### src/rtl/pipelined_datapath.sv
// Three-stage (EX, MEM, WB) datapath with its own register file and ALU, resolving RAW hazards.
// Define PIPELINED_DATAPATH_FORWARDING_EN to enable the EX/MEM and MEM/WB bypass paths.
module pipelined_datapath #(
  parameter int WIDTH  = 32,
  parameter int REG_AW = 5
) (
  input  logic              clk,
  input  logic              reset,
  input  logic              in_valid,
  output logic              in_ready,
  input  logic [REG_AW-1:0] rs,
  input  logic [REG_AW-1:0] rt,
  input  logic [REG_AW-1:0] rd,
  input  logic              reg_dst,
  input  logic              alu_src,
  input  logic              mem_to_reg,
  input  logic              mem_read,
  input  logic              mem_write,
  input  logic              reg_write,
  input  logic              imm_zext,
  input  logic [3:0]        alu_op,
  input  logic [15:0]       immediate,
  output logic [WIDTH-1:0]  data_address,
  output logic [WIDTH-1:0]  data_writedata,
  output logic              data_read,
  output logic              data_write,
  input  logic [WIDTH-1:0]  data_readdata,
  input  logic              data_waitrequest,
  output logic [WIDTH-1:0]  reg_read_data_0,
  output logic              wb_valid,
  output logic [REG_AW-1:0] wb_addr,
  output logic [WIDTH-1:0]  wb_data
);
  localparam int SHW  = $clog2(WIDTH);
  localparam int NREG = 2**REG_AW;

  logic [WIDTH-1:0]  regs [NREG];

  logic              exm_valid, exm_reg_write, exm_mem_read, exm_mem_write, exm_mem_to_reg;
  logic [REG_AW-1:0] exm_waddr;
  logic [WIDTH-1:0]  exm_alu, exm_rt_val;

  logic              mwb_valid, mwb_reg_write;
  logic [REG_AW-1:0] mwb_waddr;
  logic [WIDTH-1:0]  mwb_data;

  logic                   freeze, rf_we, accept;
  logic [1:0][REG_AW-1:0] src_addr;
  logic [1:0][WIDTH-1:0]  src_val;
  logic [1:0]             src_hazard;
  logic [WIDTH-1:0]       imm_ext, op1, op2, alu_res;
  logic [SHW-1:0]         shamt;
  logic signed [15:0]     imm_s;

  // A pending memory access that is not yet acknowledged holds both back stages.
  assign freeze   = data_waitrequest && (data_read || data_write);
  assign wb_valid = mwb_valid && mwb_reg_write && !freeze;
  assign wb_addr  = mwb_waddr;
  assign wb_data  = mwb_data;
  assign rf_we    = wb_valid && (mwb_waddr != '0);
  assign in_ready = !freeze && !(|src_hazard);
  assign accept   = in_valid && in_ready;

  assign data_address   = exm_alu;
  assign data_writedata = exm_rt_val;
  assign data_read      = exm_valid && exm_mem_read;
  assign data_write     = exm_valid && exm_mem_write;

  assign src_addr = {rt, rs};

  genvar gi;
  generate
    for (gi = 0; gi < 2; gi++) begin : g_src
      logic             exm_match, mwb_match;
      logic [WIDTH-1:0] rf_val;
      assign exm_match = (src_addr[gi] != '0) && exm_valid && exm_reg_write &&
                         (exm_waddr == src_addr[gi]);
      assign mwb_match = (src_addr[gi] != '0) && mwb_valid && mwb_reg_write &&
                         (mwb_waddr == src_addr[gi]);
      // Write-through: a read of the entry being written this cycle sees the new value.
      assign rf_val = (src_addr[gi] == '0) ? '0 :
                      (rf_we && (mwb_waddr == src_addr[gi])) ? mwb_data : regs[src_addr[gi]];
`ifdef PIPELINED_DATAPATH_FORWARDING_EN
      assign src_val[gi]    = (exm_match && !exm_mem_read) ? exm_alu :
                              mwb_match ? mwb_data : rf_val;
      assign src_hazard[gi] = exm_match && exm_mem_read;
`else
      assign src_val[gi]    = rf_val;
      assign src_hazard[gi] = exm_match || mwb_match;
`endif
    end
  endgenerate

  assign reg_read_data_0 = src_val[0];
  assign imm_s           = immediate;

  always_comb begin
    if (imm_zext) imm_ext = WIDTH'(immediate);
    else          imm_ext = WIDTH'(imm_s);
  end

  assign op1   = src_val[0];
  assign op2   = alu_src ? src_val[1] : imm_ext;
  assign shamt = op2[SHW-1:0];

  always_comb begin
    alu_res = '0;
    case (alu_op)
      4'd0:    alu_res = op1 + op2;
      4'd1:    alu_res = op1 - op2;
      4'd2:    alu_res = op1 & op2;
      4'd3:    alu_res = op1 | op2;
      4'd4:    alu_res = op1 ^ op2;
      4'd5:    alu_res = {{(WIDTH-1){1'b0}}, ($signed(op1) < $signed(op2))};
      4'd6:    alu_res = {{(WIDTH-1){1'b0}}, (op1 < op2)};
      4'd7:    alu_res = op1 << shamt;
      4'd8:    alu_res = op1 >> shamt;
      4'd9:    alu_res = $unsigned($signed(op1) >>> shamt);
      4'd10:   alu_res = WIDTH'({immediate, 16'h0000});
      default: alu_res = '0;
    endcase
  end

  always_ff @(posedge clk or negedge reset) begin
    if (!reset) begin
      exm_valid      <= 1'b0;
      exm_reg_write  <= 1'b0;
      exm_mem_read   <= 1'b0;
      exm_mem_write  <= 1'b0;
      exm_mem_to_reg <= 1'b0;
      exm_waddr      <= '0;
      exm_alu        <= '0;
      exm_rt_val     <= '0;
    end else if (!freeze) begin
      // No accept means a bubble; payload fields are left stale behind a cleared valid.
      exm_valid <= accept;
      if (accept) begin
        exm_reg_write  <= reg_write;
        exm_mem_read   <= mem_read;
        exm_mem_write  <= mem_write;
        exm_mem_to_reg <= mem_to_reg;
        exm_waddr      <= reg_dst ? rd : rt;
        exm_alu        <= alu_res;
        exm_rt_val     <= src_val[1];
      end
    end
  end

  always_ff @(posedge clk or negedge reset) begin
    if (!reset) begin
      mwb_valid     <= 1'b0;
      mwb_reg_write <= 1'b0;
      mwb_waddr     <= '0;
      mwb_data      <= '0;
    end else if (!freeze) begin
      mwb_valid     <= exm_valid;
      mwb_reg_write <= exm_reg_write;
      mwb_waddr     <= exm_waddr;
      mwb_data      <= exm_mem_to_reg ? data_readdata : exm_alu;
    end
  end

  always_ff @(posedge clk or negedge reset) begin
    if (!reset) begin
      for (int i = 0; i < NREG; i++) regs[i] <= '0;
    end else if (rf_we) begin
      regs[mwb_waddr] <= mwb_data;
    end
  end
endmodule

### config.mk
export PLATFORM = ihp-sg13g2
export DESIGN_NAME = pipelined_datapath
export DESIGN_NICKNAME = d
export VERILOG_FILES = /design/src/rtl/pipelined_datapath.sv
export SDC_FILE = /design/constraint.sdc
export NUM_CORES = 2
export LEC_CHECK = 0
export BUFFER_PORTS_ARGS = -buffer_cell sg13g2_buf_4
export CAP_MARGIN = 20
export CORE_ASPECT_RATIO = 1.2
export CORE_UTILIZATION = 40
export CTS_BUF_LIST = sg13g2_buf_4 sg13g2_buf_8
export DETAILED_ROUTE_END_ITERATION = 16
export PLACE_DENSITY = 0.56
export SETUP_SLACK_MARGIN = 0.5
export SYNTH_ARGS = -nofsm -noshare
export SYNTH_HDL_FRONTEND = slang
export SYNTH_SLANG_ARGS = --single-unit
### constraint.sdc
create_clock -name clk -period 9.3 [get_ports clk]
set_clock_uncertainty 0.2 [all_clocks]
set_input_delay 1.395 -clock clk [delete_from_list [all_inputs] [get_ports clk]]
set_output_delay 1.395 -clock clk [all_outputs]
set_load 0.02 [all_outputs]
; ---- Word level (Yosys, flattened, before mapping)
; Index checks and enable logic that the tools add are counted.
[totals]
ff_bits = 1137
[op_classes]
bitwise = 7
add_sub_neg = 2
n_mux = 18
reduce_logical = 36
order_cmp = 6
n_shift = 3
n_eq_ne = 14
[op_table]
columns = op, n
row1 = 1024-bit bitwise mux, 1
row2 = 32-bit two-way mux, 12
row3 = 32-bit one-hot mux with 11 select lines, 1
row4 = 32-bit binary-select mux with 5-bit select, 2
row5 = 32-bit demux with 5-bit select, 1
row6 = 32-bit less-than comparator, 2
row7 = 32-bit adder, 1
row8 = 32-bit bitwise AND, 1
row9 = 32-bit bitwise OR, 1
row10 = 32-bit by 5-bit << shifter with 32-bit output, 1
row11 = 32-bit by 5-bit >> shifter with 32-bit output, 1
row12 = 32-bit by 5-bit >>> shifter with 32-bit output, 1
row13 = 32-bit subtractor, 1
row14 = 32-bit bitwise XOR, 1
row15 = 1-bit logical AND, 23
row16 = 5-bit equality test, 4
row17 = "6-bit greater-or-equal comparator, second input constant", 3
row18 = 5-bit NOT with 6-bit output, 3
row19 = "4-bit by 3-bit equality test with 1-bit output, second input constant", 4
row20 = 5-bit nonzero test, 3
row21 = "4-bit equality test, second input constant", 3
row22 = 5-bit zero test, 2
row23 = "4-bit by 2-bit equality test with 1-bit output, second input constant", 2
row24 = "6-bit by 1-bit less-than comparator with 1-bit output, second input constant", 1
row25 = other kinds (8), 11

; ---- Logic depth before layout (Yosys ltp)
[logic_depth]
ltp_word = 12
ltp_mapped = 34
depth_no_buf = 24

; ---- Least setup slack after synthesis
; OpenSTA, ideal clock, no wires.
[synth_path]
path_kind = input-to-output
startpoint = input port rt[2]
endpoint = output port in_ready
required_time_ps = 7705
path_slack_ps = 3741
arrival_ps = 3964
cell_stages = 18
path_cell_list = buf_8 -> buf_8 -> buf_8 -> buf_8 -> buf_4 -> buf_4 -> buf_4 -> buf_2 -> buf_2 -> buf_4 -> buf_2 -> buf_2 -> xor2_1 -> nor4_1 -> and4_1 -> o21ai_1 -> o21ai_1 -> nor2_1
[synth_via]
elab_chain_cells = 8
word_cells_on_any_way = 13
classes_between = eq/ne (2) / reduce/logical (11)
[synth_rtl]
columns = element, line_no
row1 = start: declaration, 12  ; input logic [REG_AW-1:0] rt,
row2 = 5-bit nonzero test, "76, 78"
row3 = 1-bit logical AND (on tied branches) (3 in series), "76, 78"
row4 = 1-bit logical OR *, 89  ; assign src_hazard[gi] = exm_match || mwb_match;
row5 = 2-bit OR reduction *, 61  ; assign in_ready = !freeze && !(|src_hazard);
row6 = 1-bit zero test *, 61
row7 = 1-bit logical AND *, 61
row8 = end: declaration, 10  ; output logic in_ready,
; Mark *: on every way between the ends. The rest lies on a longest branch, timed or not.

; ---- Worst setup path in the final report
[layout_path]
startpoint = input port rs[2]
endpoint = output port reg_read_data_0[28]
[layout_via]
elab_chain_cells = 6
word_cells_on_any_way = 9
classes_between = eq/ne (1) / mux (5) / bitwise (1) / reduce/logical (2)
[layout_rtl]
columns = element, line_no
row1 = start: declaration, 11  ; input logic [REG_AW-1:0] rs,
row2 = 5-bit NOT with 6-bit output (not written as such), 82  ; (rf_we && (mwb_waddr == src_addr[gi])) ? mwb_data : regs[src_addr[gi]];
row3 = 32-bit binary-select mux with 5-bit select, 82
row4 = 32-bit two-way mux (not written as such) (2 in series), 82
row5 = 32-bit two-way mux, 82
row6 = 32-bit two-way mux *, 81  ; assign rf_val = (src_addr[gi] == '0) ? '0 :
row7 = end: declaration, 29  ; output logic [WIDTH-1:0] reg_read_data_0,
; Mark *: on every way between the ends. The rest lies on a longest branch, timed or not. The select of a mux whose other input is x is not followed.

==> flow_summary.yaml <==
run_status:
  run_status: "finished with violations"
  violations: "fanout limit"
routing:
  routedWlPerCell_um: 54.64
  metal3WireLength_um: 161300
  vias_per_cell: 8.045
  drc: 0
  num_vias: 52250
  drtAntennaViolNets: 0
  dr_wl_metal4_um: 22330
  wl_metal2_um: 170800
  wl_um: 354900
  dr.pass1.iters: 5
  drt-initial-drc-count: 4307
final_layout:
  fin_nets: 6558
  n_fill_cell: 17730
  drive_gt1_frac: 0.06728
  antennaDiodeCount: 0
  regArea_um2: 54130
  top_register: "regs"
  synthToLayoutAreaGrowth_pct: 6.067
  largest_register_ffs: 992
  multiInputGateArea_um2: 61440
setup_path:
  endpoint_kind: "output port"
  startpoint_type: "input port"
  path_class: "in2out"
  arrival_ps: 5430
  critPathMaxFanout: 8
  crit_required_ps: 7710
synth:
  ys_ff_latch: 1105
  syn-num-nets: 5938
  ys_types: 38
  yosys.area.top_type_share: 0.4386
  yosysWarnings: 1
  avgSynthCellArea_um2: 21.06
  synth_seq_area_share: 0.4386
  netlist_area_um2: 123400
  synth.largest_area_cell: "dfrbpq_1"
  synth.area.top_cells: "dfrbpq_1 44%, mux2_1 19%, mux4_1 15%"
  syn_inst: 5860
clocking:
  clk_latency_ps: 510
  cts_buffers: 189
  cts.path.max_buffers: 4
  clock-sinks: 1105
  cts-htree-levels: 5
  cts_tree: "done"
  hold_buffers: 0
  postCtsSetupBuffers: 0
  clk_pin_slew_worst_paths_ps: 30
  cts_resized: 0
  cts_root_buffer: "buf_8"
sta:
  finalCritPeriodShare: 0.7550
  fmax_ghz: 0.1424
  drv_fanout: 1
  worstMarginPinSlew_ps: 1206
  hold_viol: 0
  rsz0062_at_grt: "false"
  setup_viol: 0
  slew_headroom: 0.5192
  setup-tns-final_ps: 0
  fin_crit_ps: 7021
  drv_slew: 0
run:
  drv_cap: 0
die:
  rows: 160
  start_util: 0.4030
  die_w_um: 542.1
  pin_count: 215
  core_um2: 306300
  n_tap_cell: 0
  die_y_um: 643.5
  die_area_um2: 348800
global_routing:
  antenna_found_initial: 3
  grt_start_max_net_pins: 17
  grt_pass1_vias: 52530
  grt-ovfl-total: 0
  grt_usage: 0.1275
  grt_pass1_wl_um: 490200
power:
  peakVddDrop_mv: 3.028
  power.total_uw: 17390
  power.density_nw_per_um2: 132.8
  leakagePower_uw: 11.75
min_path:
  hold_class: "reg2reg"
placed_design:
  place_congestion: 0.5548
  portBuffers: 214
  dp_hpwl_um: 276400
==> cells in the final DEF, fill, tap and decap left out <==
cell         n
a21o_1      46
and3_1       9
nand3b_1     5
or2_1       28
inv_1      102
or4_1        5
mux2_1    1266
buf_2        2
nor3_1      55
nand3_1     53
nand2_2      1
nor3_2       1
nand2b_1    64
and4_1      11
a21oi_2      4
inv_8        1
inv_2        5
nand4_1     24
nand2_1    408
buf_8      202
xnor2_1     46
nor4_1      17
o21ai_1    388
xor2_1      45
a22oi_1    103
nor2b_1     87
dfrbpq_1  1105
nor2_1     314
buf_4      214
buf_1      939
a21oi_1    270
a221oi_1    92
and2_1      82
inv_4        2
nor2_2       4
mux4_1     483
nor4_2       1
or3_1       11
==> cell type report <==
type,instances,share of cell area
Clock buffer,202,0.03640
Clock inverter,4,0.0003049
Inverter,106,0.004518
Multi-Input combinational cell,3923,0.4693
Sequential cell,1105,0.4135
Timing Repair Buffer,1155,0.07593
==> report_power, final <==
part	switching, uW	internal, uW	total [uW]
logic	2500	2410	4920
registers	910	8610	9520
clock network	1330	1610	2940
==> critical path, stage by stage <==
cell	delay, ps
buf_4	130
buf_1	260
buf_1	230
buf_1	310
buf_1	380
buf_1	350
buf_1	370
buf_1	320
mux4_1	290
mux4_1	190
o21ai_1	460
a21oi_1	520
buf_4	200
==> per-stage QoR <==
step                hold slack, ps  instances    util  area, um2  setup WS [ps]
floorplan                    71.70       5860       -     123400           3741
global placement             82.35       6289  0.4117     126100           1915
detailed placement           88.55       6289  0.4117     126100           1860
CTS                          98.42       6495  0.4274     130900           2306
global route                 112.4       6495  0.4274     130900           2051
finish                       102.3       6495  0.4274     130900           2279
==> cells in the mapped netlist, drive strengths merged <==
cell,number
a21oi,274
nor3,56
and2,82
o21ai,388
a21o,46
nand2b,64
a22oi,103
and4,11
nand3b,5
dfrbpq,1105
nand3,53
buf,726
xor2,45
nor2,318
inv,106
mux2,1266
nand4,24
xnor2,46
mux4,483
a221oi,92
or3,11
or4,5
or2,28
nor2b,87
nand2,409
and3,9
nor4,18
==> per-layer routing <==
metal	vias up	global-route usage	part of all wire
Metal1	24010	-	-
Metal5	-	0.0001451	0.0013
Metal2	26130	0.2980	0.48
Metal4	46	0.01141	0.063
Metal3	2063	0.2089	0.45
==> logic make-up (layout without fill, tap and decap cells) <==
| kind of cell | Yosys count | count (layout) | share of synthesized area |
|---|---|---|---|
| AO/OA/AOI/OAI | 903 | 903 | 0.07345 |
| XOR/XNOR | 91 | 91 | 0.01070 |
| buffers and inverters | 832 | 1467 | 0.06358 |
| flip-flops | 1105 | 1105 | 0.4386 |
| multiplexers | 1749 | 1749 | 0.3352 |
| AND/OR/NAND/NOR | 1180 | 1180 | 0.07840 |
==> path summary, 6_finish.rpt <==
check / start / end / slack, ps / cells past startpoint
worst max-delay path: rs[2] / reg_read_data_0[28] / 2280 / 13
worst max register to register: exm_valid / data_address[31] / 3220 / 23
max in group asynchronous: reset / exm_mem_to_reg / 5630 / 11
worst min register to register: regs[813] / regs[813] / 100 / 2
min in group asynchronous: reset / regs[63] / 1130 / 2
worst min-delay path: regs[813] / regs[813] / 100 / 2
No activity file was read; power rests on OpenSTA's default activity.
